$ cat config.mk
export PLATFORM = ihp-sg13g2
export DESIGN_NAME = mem_port_arbiter
export DESIGN_NICKNAME = d
export VERILOG_FILES = /design/src/rtl/rv32i_pkg.sv /design/src/rtl/mem_resp_tracker.sv /design/src/rtl/mem_port_arbiter.sv
export SDC_FILE = /design/constraint.sdc
export NUM_CORES = 1
export LEC_CHECK = 0
export BUFFER_PORTS_ARGS = -buffer_cell sg13g2_buf_2
export CAP_MARGIN = 20
export CORE_UTILIZATION = 29
export DETAILED_ROUTE_END_ITERATION = 10
export MAX_ROUTING_LAYER = Metal4
export PLACE_DENSITY = 0.93
export SYNTH_ARGS = -nofsm -noshare
export SYNTH_HDL_FRONTEND = slang
export SYNTH_SLANG_ARGS = --single-unit
$ cat constraint.sdc
create_clock -name clk -period 0.9 [get_ports clk]
set_input_delay 0.09 -clock clk [delete_from_list [all_inputs] [get_ports clk]]
set_output_delay 0.09 -clock clk [all_outputs]
set_load 0.01 [all_outputs]
$ cat src/rtl/rv32i_pkg.sv
// Shared RV32I types for the memory port arbiter slice.
// Holds the memory defaults, the requester source tag and the response tag type.
package rv32i_pkg;

    localparam int MEM_AW      = 32;
    localparam int MEM_DW      = 32;
    localparam int MEM_LAT_DEF = 1;

    typedef enum logic {
        SRC_IF,
        SRC_DM
    } mem_src_e;

    typedef struct packed {
        logic     v;
        mem_src_e src;
    } mem_tag_t;

    // Kill a fetch-owned tag while a branch/jump flush is active.
    function automatic mem_tag_t dropIf(mem_tag_t t, logic flush);
        dropIf = t;
        if (flush && (t.src == SRC_IF)) begin
            dropIf.v = 1'b0;
        end
    endfunction

endpackage

$ cat src/rtl/mem_resp_tracker.sv
// Response owner pipeline: one tag per cycle of memory read latency.
// Ports: clk/rst_n (sync active-low), rdLoad/rdSrc (read grant this cycle),
// flushIf (drop fetch tags), ifValid/dmValid (response owner at the output stage).
module mem_resp_tracker
    import rv32i_pkg::*;
#(
    parameter int MEM_LAT = MEM_LAT_DEF
) (
    input  logic     clk,
    input  logic     rst_n,
    input  logic     rdLoad,
    input  mem_src_e rdSrc,
    input  logic     flushIf,
    output logic     ifValid,
    output logic     dmValid
);

    mem_tag_t [MEM_LAT-1:0] pipe;
    mem_tag_t               newTag;
    mem_tag_t               head;

    always_comb begin
        newTag.v   = rdLoad;
        newTag.src = rdLoad ? rdSrc : SRC_IF;
    end

    // Flush is applied as tags shift, so every fetch tag in flight,
    // including the one entering this cycle, is gone after the edge.
    always_ff @(posedge clk) begin
        if (!rst_n) begin
            pipe <= '0;
        end else begin
            pipe[0] <= dropIf(newTag, flushIf);
            for (int i = 1; i < MEM_LAT; i++) begin
                pipe[i] <= dropIf(pipe[i-1], flushIf);
            end
        end
    end

    assign head = pipe[MEM_LAT-1];

    // The tag leaving this cycle is still registered, so a same-cycle
    // flush has to mask the fetch response combinationally.
    always_comb begin
        ifValid = head.v && (head.src == SRC_IF) && !flushIf;
        dmValid = head.v && (head.src == SRC_DM);
    end

endmodule

$ cat src/rtl/mem_port_arbiter.sv
// Arbitrates one fixed-latency memory port between fetch (IF) and memory stage (DM).
// Ports: if_* fetch reads, dm_* loads/stores, flush_if drops fetch responses,
// stall_if to hazard unit, mem_* drive the memory, mem_rdata returns MEM_LAT later.
module mem_port_arbiter
    import rv32i_pkg::*;
#(
    parameter int AW         = MEM_AW,
    parameter int DW         = MEM_DW,
    parameter int MEM_LAT    = MEM_LAT_DEF,
    parameter int STARVE_MAX = 3
) (
    input  logic            clk,
    input  logic            rst_n,
    input  logic            if_req,
    input  logic [AW-1:0]   if_addr,
    output logic            if_gnt,
    output logic            if_rvalid,
    output logic [DW-1:0]   if_rdata,
    input  logic            dm_req,
    input  logic            dm_we,
    input  logic [DW/8-1:0] dm_be,
    input  logic [AW-1:0]   dm_addr,
    input  logic [DW-1:0]   dm_wdata,
    output logic            dm_gnt,
    output logic            dm_rvalid,
    output logic [DW-1:0]   dm_rdata,
    input  logic            flush_if,
    output logic            stall_if,
    output logic            mem_en,
    output logic            mem_we,
    output logic [DW/8-1:0] mem_be,
    output logic [AW-1:0]   mem_addr,
    output logic [DW-1:0]   mem_wdata,
    input  logic [DW-1:0]   mem_rdata
);

    localparam logic [2:0] STARVE_LIM = 3'(STARVE_MAX);

    logic [2:0] starveCnt;
    logic       ifWins;
    logic       rdLoad;
    mem_src_e   rdSrc;

    // DM has priority unless fetch has been starved long enough.
    always_comb begin
        ifWins = if_req && (!dm_req || (starveCnt == STARVE_LIM));
        if_gnt = ifWins;
        dm_gnt = dm_req && !ifWins;
    end

    assign stall_if = if_req && !if_gnt;

    always_ff @(posedge clk) begin
        if (!rst_n) begin
            starveCnt <= '0;
        end else if (stall_if) begin
            if (starveCnt != STARVE_LIM) begin
                starveCnt <= starveCnt + 3'd1;
            end
        end else begin
            starveCnt <= '0;
        end
    end

    always_comb begin
        mem_en    = 1'b0;
        mem_we    = 1'b0;
        mem_be    = '0;
        mem_addr  = '0;
        mem_wdata = '0;
        unique case (1'b1)
            if_gnt: begin
                mem_en   = 1'b1;
                mem_addr = if_addr;
            end
            dm_gnt: begin
                mem_en    = 1'b1;
                mem_we    = dm_we;
                mem_be    = dm_be;
                mem_addr  = dm_addr;
                mem_wdata = dm_wdata;
            end
            default: ;
        endcase
    end

    // Stores finish in the grant cycle; only reads take a tracker slot.
    always_comb begin
        rdLoad = if_gnt || (dm_gnt && !dm_we);
        rdSrc  = if_gnt ? SRC_IF : SRC_DM;
    end

    mem_resp_tracker #(
        .MEM_LAT (MEM_LAT)
    ) u_tracker (
        .clk     (clk),
        .rst_n   (rst_n),
        .rdLoad  (rdLoad),
        .rdSrc   (rdSrc),
        .flushIf (flush_if),
        .ifValid (if_rvalid),
        .dmValid (dm_rvalid)
    );

    assign if_rdata = mem_rdata;
    assign dm_rdata = mem_rdata;

endmodule

==> flow_summary_export.csv, run 1 <==
group,metric,value,unit
synthesis,synth.avg_cell_area,9.22,um^2
clock_network,clock-sinks,5,
clock_network,cts-root-buf,"buf_4",
timing,whs,0.106,ns
placed_design,portBuffers,180,
layout,fin_nets,533,
drt,route.detailed.wl_per_inst,23.6,um
floorplanning,die_h,123,um
timing,setup_violations,73,
drt,routed-wl-metal4,159,um
drt,routed_via_density,4.60,
drt,wl_metal2,4520,um
timing,setup_slack,-0.244,ns
clock_network,clk_pin_slew,0.03,ns
synthesis,synth_seq_area_share,0.110,
drt,wl_metal3,4600,um
drt,first_pass_iters,4,
global_routing,grt_first_pass_wirelength,13300,um
power_and_ir_drop,p_per_area,289,mW/mm^2
outcome,outcome,"finished, violations left",
critical_path,cp.arrival,1.05,ns
power_and_ir_drop,leakagePower,241,nW
synthesis,synth_seq_cells,5,
layout,syn_to_final_growth,80.3,%
outcome,failed_checks,"negative setup slack",
floorplanning,start_util,0.307,
layout,layout-drive-gt1-share,0.576,
placed_design,dp_hpwl,8150,um
critical_path,cp_max_fo,8,
global_routing,grt_pass1_vias,1888,
drt,initialDrtViolationCount,42,
layout,antenna_cells,0,
placed_design,dp_cells,380,
timing,timing.fmax,0.874,GHz
timing,relSlewSlack,0.938,
clock_network,clockBufferDepth,2,
global_routing,grt_start_max_net_pins,9,
timing,hold_viol_final,0,
critical_path,crit_type,"reg -> out",
power_and_ir_drop,peakVddDrop,2.63,mV
floorplanning,die-area,0.0150,mm^2
drt,vias,1811,
floorplanning,tapCellCount,0,
synthesis,synth.largest_area_cell,"buf_1",
synthesis,synthDistinctLibCells,18,
critical_path,critPathRequiredTime,0.81,ns
layout,final_core_util,0.554,
synthesis,yosys-top-cells-count,"67 x buf_1, 65 x nand2_1, 39 x and2_1",
timing,rsz0062_at_grt,"true",
floorplanning,ios,277,
job,drv_cap,0,
synthesis,syn_inst,241,
synthesis,yosysMostFrequentCell,"buf_1",
timing,drv_slew,0,
layout,stdcell_count,394,
clock_network,tritoncts,"built",
worst_hold_path,hold_class,"in -> reg",
clock_network,clk_latency,0.16,ns
synthesis,synth_flop_cell,"dfrbpq_1",
timing,skew,0.00328,ns
drt,ant_nets,0,
placed_design,gp_congestion,0.809,
drt,drc,0,
floorplanning,die_w,123,um
critical_path,critPathLaunchType,"flop",
global_routing,grt_antenna_before_repair,0,
floorplanning,rows,22,
timing,fin_crit,1.14,ns
synthesis,synth_top_area_share,0.219,
global_routing,grt.total_usage,0.109,
timing,max_slew.worst_pin.slew,0.156,ns
drt,routed_wl,9280,um
global_routing,gr-total-overflow,0,
synthesis,netlist_area,0.00222,mm^2
synthesis,synthTopCellsByArea,"buf_1 22%, nand2_1 21%, and2_1 16%",
placed_design,detailedPlace.worstSlack,-0.121,ns
clock_network,h-tree-depth,1,
clock_network,cts-buffers-inserted,3,
synthesis,yosysWarnings,1,
power_and_ir_drop,p_total,0.00116,W
critical_path,crit_path_end_kind,"output port",
timing,min_period_over_period,1.27,
floorplanning,coreArea,0.00722,mm^2
timing,drv_fanout,0,
-- report_power, final --
group,switching (W),internal [W]
Combinational,0.000281,0.000379
Sequential,0.00000169,0.000309
Clock,0.0000613,0.000125
Total,0.000344,0.000812
-- final cells by class --
| cell class | instances | area, um^2 |
|---|---|---|
| timing repair buffer | 224 | 2300 |
| sequential | 5 | 249 |
| clock buffer | 3 | 43.5 |
| inverter | 6 | 32.7 |
| clock inverter | 1 | 5.44 |
| fill | 417 | 3220 |
| tie | 5 | 36.3 |
| multi-input combinational | 150 | 1330 |
-- worst paths after layout --
| check | start | endpoint | slack, ns | depth (start not counted) |
|---|---|---|---|---|
| setup / recovery | starveCnt[0]$_SDFFE_PN0P_ | mem_addr[24] | -0.24 | 7 |
| hold / removal | rst_n | u_tracker.head[1]$_SDFF_PP0_ | 0.11 | 2 |
| setup reg to reg | starveCnt[1]$_SDFFE_PN0P_ | u_tracker.head[1]$_SDFF_PP0_ | -0.05 | 8 |
| hold reg to reg | starveCnt[2]$_SDFFE_PN0P_ | starveCnt[2]$_SDFFE_PN0P_ | 0.34 | 3 |
-- what timing repair did --
action | in CTS | in global routing
pin swaps | 13 | 9
setup buffers | 13 | 4
resized for setup | 42 | 13
endpoints found under the setup margin | 72 | 74
hold buffers | 0 | 0
-- cells in the final DEF (no fill, tap or decap), drive strengths merged, types with 5 or more instances in the layout --
cell type and n:
buf 227, nand2 65, and2 39, o21ai 32
inv 7, tiehi 5, dfrbpq 5
-- flip-flops by register name (all words and copies together), names as in the netlist --
register / count
starveCnt: 3
u_tracker.head: 2
-- stage by stage --
stage / setup TNS (ns) / cell area (um^2)
after floorplan: 0 / 2250
after global placement: -1.57 / 3510
after detailed placement: -3.50 / 3510
after CTS: -14.22 / 3940
after global routing: -18.57 / 4000
final: -13.30 / 4000
-- critical path, stage by stage (launching register included) --
cell and delay (ns):
dfrbpq_2 0.19, nand3b_1 0.12, a21oi_2 0.15, buf_8 0.13, buf_8 0.08, nand2_2 0.05
o21ai_1 0.06, buf_2 0.12
-- cell families (layout without fill, tap and decap cells) --
group | after synthesis | after routing | synth area share
and+or+nand+nor | 114 | 114 | 0.416
buffers and inverters | 85 | 234 | 0.315
AOI/OAI and AO/OA | 35 | 35 | 0.149
DFF | 5 | 5 | 0.110
other | 1 | 5 | 0.00327
xor gates and xnor gates | 1 | 1 | 0.00654
-- per-layer routing --
| layer | part of all wire | GRT usage | vias to the layer above |
|---|---|---|---|
| Metal2 | 0.49 | 0.177 | 778 |
| Metal1 | - | - | 991 |
| Metal3 | 0.50 | 0.138 | 42 |
| Metal5 | 0 | - | - |
| Metal4 | 0.017 | 0.00307 | 0 |
Power figures use the tool's default switching activity.
==> run 2, diff against run 1 <==
==> constraint.sdc (replaced) <==
create_clock -name clk -period 0.9 [get_ports clk]
set_input_delay 0 -clock clk [delete_from_list [all_inputs] [get_ports clk]]
set_output_delay 0 -clock clk [all_outputs]
set_load 0.01 [all_outputs]
==> run 2 against run 1 <==
Compared with the run above:
- the run still ends with negative setup slack unresolved
- clock skew fell by 0.0014 ns
- clock-buffer cell count is the same
- register-to-register slack better by 0.03 ns
- clock power is 3% lower
- critical path type unchanged
- largest power group unchanged
==> flow_summary_export.csv, run 2 (synthesis gave the netlist of run 1 again) <==
group,metric,value,unit
layout,mostFrequentLayoutCells,"182 x buf_2, 46 x nand2_1, 39 x and2_1, 32 x o21ai_1, 19 x nand2_2",
drt,routed_via_density,4.68,
critical_path,crit_type,"reg -> out",
timing,drv_slew,0,
critical_path,reg2regPathDepth,6,
layout,largest_reg_flops,3,
floorplanning,die_h,123,um
layout,syn_to_final_growth,87.3,%
timing,rsz0062_at_grt,"true",
critical_path,cp.arrival,1.05,ns
layout,layout-drive-gt1-share,0.598,
global_routing,grt.total_usage,0.113,
global_routing,gr-total-overflow,0,
drt,wl_metal3,4610,um
critical_path,r2r_end,"u_tracker.head[1]$_SDFF_PP0_",
drt,initialDrtViolationCount,81,
placed_design,gp_congestion,0.784,
power_and_ir_drop,peakVddDrop,2.88,mV
drt,routed_wl,9600,um
power_and_ir_drop,power_frac_comb,0.589,
critical_path,crit_path_end_kind,"output port",
drt,routed-wl-metal4,155,um
drt,vias,1808,
clock_network,cts_hold_buf,0,
floorplanning,die_w,123,um
layout,antenna_cells,0,
timing,setup_slack,-0.152,ns
timing,setup_violations,71,
clock_network,clockBufferDepth,2,
drt,wl_metal2,4830,um
critical_path,r2r_start,"starveCnt[2]$_SDFFE_PN0P_",
floorplanning,coreArea,0.00722,mm^2
floorplanning,ios,277,
clock_network,h-tree-depth,1,
layout,top_register,"starveCnt",
placed_design,portBuffers,180,
drt,route.detailed.wl_per_inst,24.9,um
timing,min_period_over_period,1.17,
timing,fin_tns_setup,-6.87,ns
global_routing,grt_start_max_net_pins,9,
power_and_ir_drop,leakagePower,234,nW
critical_path,cp_max_fo,7,
worst_hold_path,hold_depth,0,
worst_hold_path,hold_class,"in -> out",
clock_network,cts-buffers-inserted,3,
clock_network,clk_pin_slew,0.03,ns
power_and_ir_drop,p_switching,0.000348,W
critical_path,r2r_slack,-0.02,ns
critical_path,critPathLaunchType,"flop",
timing,max_slew.worst_pin.slew,0.154,ns
power_and_ir_drop,clock_power_share,0.151,
critical_path,critPathRequiredTime,0.90,ns
power_and_ir_drop,p_seq_frac,0.260,
drt,ant_nets,0,
timing,relSlewSlack,0.939,
floorplanning,tapCellCount,0,
outcome,failed_checks,"negative setup slack",
power_and_ir_drop,p_per_area,288,mW/mm^2
clock_network,cts-root-buf,"buf_4",
drt,first_pass_iters,4,
global_routing,grt_antenna_before_repair,0,
worst_hold_path,min_to,"dm_rdata[18]",
placed_design,dp_hpwl,8240,um
power_and_ir_drop,p_total,0.00120,W
global_routing,grt_first_pass_wirelength,13700,um
layout,final_core_util,0.576,
timing,hold_viol_final,0,
power_and_ir_drop,power.internal,0.000848,W
layout,layout_commonest_cell,"buf_2",
clock_network,tritoncts,"built",
floorplanning,die-area,0.0150,mm^2
job,drv_cap,0,
clock_network,clock-sinks,5,
floorplanning,rows,22,
outcome,outcome,"finished, violations left",
drt,drc,0,
timing,drv_fanout,0,
worst_hold_path,holdCritStartpoint,"mem_rdata[18]",
timing,fin_crit,1.05,ns
layout,fin_nets,525,
clock_network,clk_latency,0.16,ns
timing,skew,0.00189,ns
timing,timing.fmax,0.951,GHz
power_and_ir_drop,swShare,0.291,
floorplanning,start_util,0.307,
global_routing,grt_pass1_vias,1878,
[run 2: cell count changes in the layout (fill, tap and decap cells not counted)]
cell,delta
dfrbpq_1,-1
buf_1,-10
buf_16,+6
dfrbpq_2,+1
nand2_2,+1
nand2_1,-1
buf_8,-1
buf_2,-3
[run 2: stage by stage]
| stage | instance area, um^2 | hold WS [ns] | instances | setup WS [ns] |
|---|---|---|---|---|
| after floorplan | 2250 | 0.0393 | 245 | 0.129 |
| after detailed placement | 3530 | 0.0000541 | 372 | -0.0537 |
| final | 4160 | 0.0000111 | 386 | -0.152 |
| after CTS | 3900 | 0.0000541 | 383 | -0.133 |
| after global placement | 3530 | 0.0000541 | 372 | 0.0343 |
| after global routing | 4160 | 0.000100 | 386 | -0.206 |
[run 2: how the worst max path moves through the flow]
stage	startpoint	cells past startpoint	slack [ns]	endpoint
3_3_place_gp	starveCnt[0]$_SDFFE_PN0P_	7	0.03	mem_addr[2]
3_5_place_dp	starveCnt[0]$_SDFFE_PN0P_	7	-0.05	mem_addr[8]
4_1_cts	starveCnt[2]$_SDFFE_PN0P_	7	-0.13	mem_addr[24]
5_1_grt	starveCnt[2]$_SDFFE_PN0P_	7	-0.21	mem_addr[14]
6_report	starveCnt[2]$_SDFFE_PN0P_	7	-0.15	mem_addr[8]
2_1_floorplan	starveCnt[0]$_SDFFE_PN0P_	5	0.13	u_tracker.head[1]$_SDFF_PP0_
[run 2: final cells by class]
type	instances	area, um^2
Clock buffer	3	43.5
Clock inverter	1	5.44
Fill cell	427	3070
Inverter	6	32.7
Multi-Input combinational cell	150	1340
Sequential cell	5	250
Tie cell	5	36.3
Timing Repair Buffer	216	2450
[run 2: power groups by stage]
stage / logic (W) / clock network, W / registers [W]
floorplan: 0.000324 / 0 / 0.000313
global placement: 0.000564 / 0 / 0.000313
detailed placement: 0.000579 / 0 / 0.000313
CTS: 0.000649 / 0.000186 / 0.000311
global route: 0.000757 / 0.000201 / 0.000311
finish: 0.000704 / 0.000180 / 0.000311
[run 2: metal layers]
| layer | share of wire | up-vias | global-route usage |
|---|---|---|---|
| Metal1 | - | 972 | - |
| Metal2 | 0.50 | 787 | 0.190 |
| Metal3 | 0.48 | 49 | 0.136 |
| Metal4 | 0.016 | 0 | 0.00307 |
| Metal5 | 0 | - | - |
[run 2: worst max-delay path, cell delays in order (launching register included)]
cell	delay, ns
dfrbpq_2	0.18
nand3b_1	0.14
a21oi_2	0.14
buf_8	0.13
buf_16	0.08
nand2_2	0.05
o21ai_1	0.06
buf_2	0.12
[run 2: what timing repair did]
item                                    4_1_cts  5_1_grt
setup buffers                                 7        4
pin swaps                                    30       32
resized for setup                            39       23
endpoints found under the setup margin       69       72
==> run 3, diff against run 2 <==
--- a/config.mk
+++ b/config.mk
@@ -5,8 +5,9 @@
 export SDC_FILE = /design/constraint.sdc
 export NUM_CORES = 1
 export LEC_CHECK = 0
-export BUFFER_PORTS_ARGS = -buffer_cell sg13g2_buf_2
+export BUFFER_PORTS_ARGS = -buffer_cell sg13g2_buf_4
 export CAP_MARGIN = 20
+export CORE_ASPECT_RATIO = 1.4
 export CORE_UTILIZATION = 29
 export DETAILED_ROUTE_END_ITERATION = 10
 export MAX_ROUTING_LAYER = Metal4
==> run 3 against run 2 <==
Compared with the run above:
- highest routed layer unchanged
- clock-buffer cell count unchanged
- combinational power up 48%
- sequential share of layout area is 1.6 points lower
- the flow still finishes with violations (negative setup slack)
- maximum frequency fell by 5.8%
- non-clock buffer count is 7 higher
- critical path depth did not move
- clock power grew 6%
- via count rose by 9.3%
- routed wire length is 28% higher
==> flow_summary_export.csv, run 3 (synthesis gave the netlist of run 1 again) <==
group,metric,value,unit
outcome,outcome,"finished, violations left",
outcome,failed_checks,"negative setup slack",
clock_network,tritoncts,"built",
floorplanning,die-area,0.0151,mm^2
floorplanning,start_util,0.296,
drt,initialDrtViolationCount,114,
layout,mostFrequentLayoutCells,"145 x buf_4, 51 x buf_8, 39 x nand2_1, 32 x o21ai_1, 26 x nand2_2",
worst_hold_path,hold_class,"in -> out",
critical_path,crit_type,"reg -> out",
timing,skew,0.00479,ns
timing,min_period_over_period,1.24,
critical_path,crit_start,"starveCnt[2]$_SDFFE_PN0P_",
timing,max_slew.worst_pin.slew,0.154,ns
timing,rsz0062_at_grt,"true",
drt,ant_nets,0,
clock_network,cts-buffers-inserted,3,
layout,top_register,"starveCnt",
worst_hold_path,holdCritStartpoint,"mem_rdata[17]",
timing,fin_crit,1.12,ns
clock_network,clk_pin_slew,0.03,ns
layout,largest_reg_flops,3,
drt,drc,0,
critical_path,reg2regPathDepth,6,
clock_network,clockBufferDepth,2,
critical_path,cp_max_fo,8,
drt,routed_via_density,5.03,
floorplanning,coreArea,0.00750,mm^2
timing,setup_slack,-0.217,ns
global_routing,grt_first_pass_wirelength,16700,um
power_and_ir_drop,leakagePower,210,nW
power_and_ir_drop,p_total,0.00154,W
drt,route.detailed.wl_per_inst,31.2,um
global_routing,grt_pass1_vias,2057,
power_and_ir_drop,p_per_area,274,mW/mm^2
placed_design,gp_congestion,0.819,
drt,first_pass_iters,4,
floorplanning,die_w,109,um
clock_network,clk_latency,0.16,ns
global_routing,gr-total-overflow,0,
global_routing,grt.total_usage,0.144,
floorplanning,rows,27,
critical_path,critPathLaunchType,"flop",
critical_path,crit_path_end_kind,"output port",
clock_network,clock-sinks,5,
job,drv_cap,0,
placed_design,dp_hpwl,9060,um
drt,vias,1976,
layout,layout-drive-gt1-share,0.659,
placed_design,portBuffers,180,
timing,setup_violations,72,
critical_path,r2r_slack,-0.08,ns
layout,syn_to_final_growth,153,%
global_routing,grt_antenna_before_repair,0,
timing,relSlewSlack,0.939,
critical_path,cp.arrival,1.12,ns
timing,drv_slew,0,
timing,timing.fmax,0.896,GHz
drt,routed_wl,12300,um
clock_network,h-tree-depth,1,
floorplanning,tapCellCount,0,
layout,antenna_cells,0,
power_and_ir_drop,peakVddDrop,3.06,mV
critical_path,endpoint,"mem_addr[30]",
timing,hold_viol_final,0,
timing,whs,0.0000111,ns
layout,fin_nets,532,
floorplanning,ios,277,
floorplanning,die_h,139,um
global_routing,grt_start_max_net_pins,9,
layout,layout_commonest_cell,"buf_4",
critical_path,r2r_start,"starveCnt[2]$_SDFFE_PN0P_",
critical_path,r2r_end,"u_tracker.head[1]$_SDFF_PP0_",
clock_network,cts-root-buf,"buf_4",
timing,drv_fanout,0,
critical_path,critPathRequiredTime,0.90,ns
-- run 3: cell types whose count changed in the layout (fill, tap and decap cells not counted), sizes merged --
cell and delta:
dlygate4sd3 +1, buf +6
-- run 3: worst min-delay path by stage --
stage                               to  slack (ns)  cells past startpoint
after floorplan              if_rvalid        0.04                      1
after global placement    if_rdata[11]     0.00005                      0
after detailed placement  if_rdata[11]     0.00005                      0
after CTS                 if_rdata[11]     0.00005                      0
after global routing       if_rdata[4]      0.0001                      0
final                     dm_rdata[17]     0.00001                      0
-- run 3: routing by layer --
layer	up-vias	wire, um	track usage
Metal5	-	0	-
Metal4	0	582	0.00544
Metal3	67	5400	0.156
Metal2	920	6290	0.266
Metal1	989	-	-
-- run 3: area by class of cell --
type,instances,area [um^2]
clock inverters,1,5.44
fillers,314,1890
inverters,6,32.7
tie cells,5,36.3
clock buffers,3,43.5
flip-flops and latches,5,247
multi-input cells,150,1400
repair buffers,223,3840
-- run 3: timing repair --
action                                  4_1_cts  5_1_grt
hold endpoints to repair                      1        0
setup buffers                                14        4
resized for setup                            75       53
hold buffers                                  1        0
pin swaps                                    46       24
endpoints found under the setup margin       69       73
-- run 3: through the flow --
stage          cells  setup TNS, ns  setup WS (ns)  area [um^2]   util
2_1_floorplan    245              0          0.129         2250      -
3_3_place_gp     373              0        0.00227         4560  0.608
3_5_place_dp     373         -0.471        -0.0452         4560  0.608
4_1_cts          392          -8.73         -0.186         5340  0.712
5_1_grt          393         -14.29         -0.294         5610  0.748
6_report         393          -9.73         -0.217         5610  0.748
-- run 3: critical path: stages, from the launching register on --
cell	delay (ns)
dfrbpq_1	0.18
nand3b_1	0.15
a21oi_2	0.17
buf_8	0.14
buf_16	0.09
nand2_2	0.04
o21ai_1	0.05
buf_4	0.13
-- run 3: where the power goes --
part	switching [W]	internal [W]	total, W
logic	0.000347	0.000689	0.00104
clock network	0.0000666	0.000125	0.000191
registers	0.00000248	0.000309	0.000311
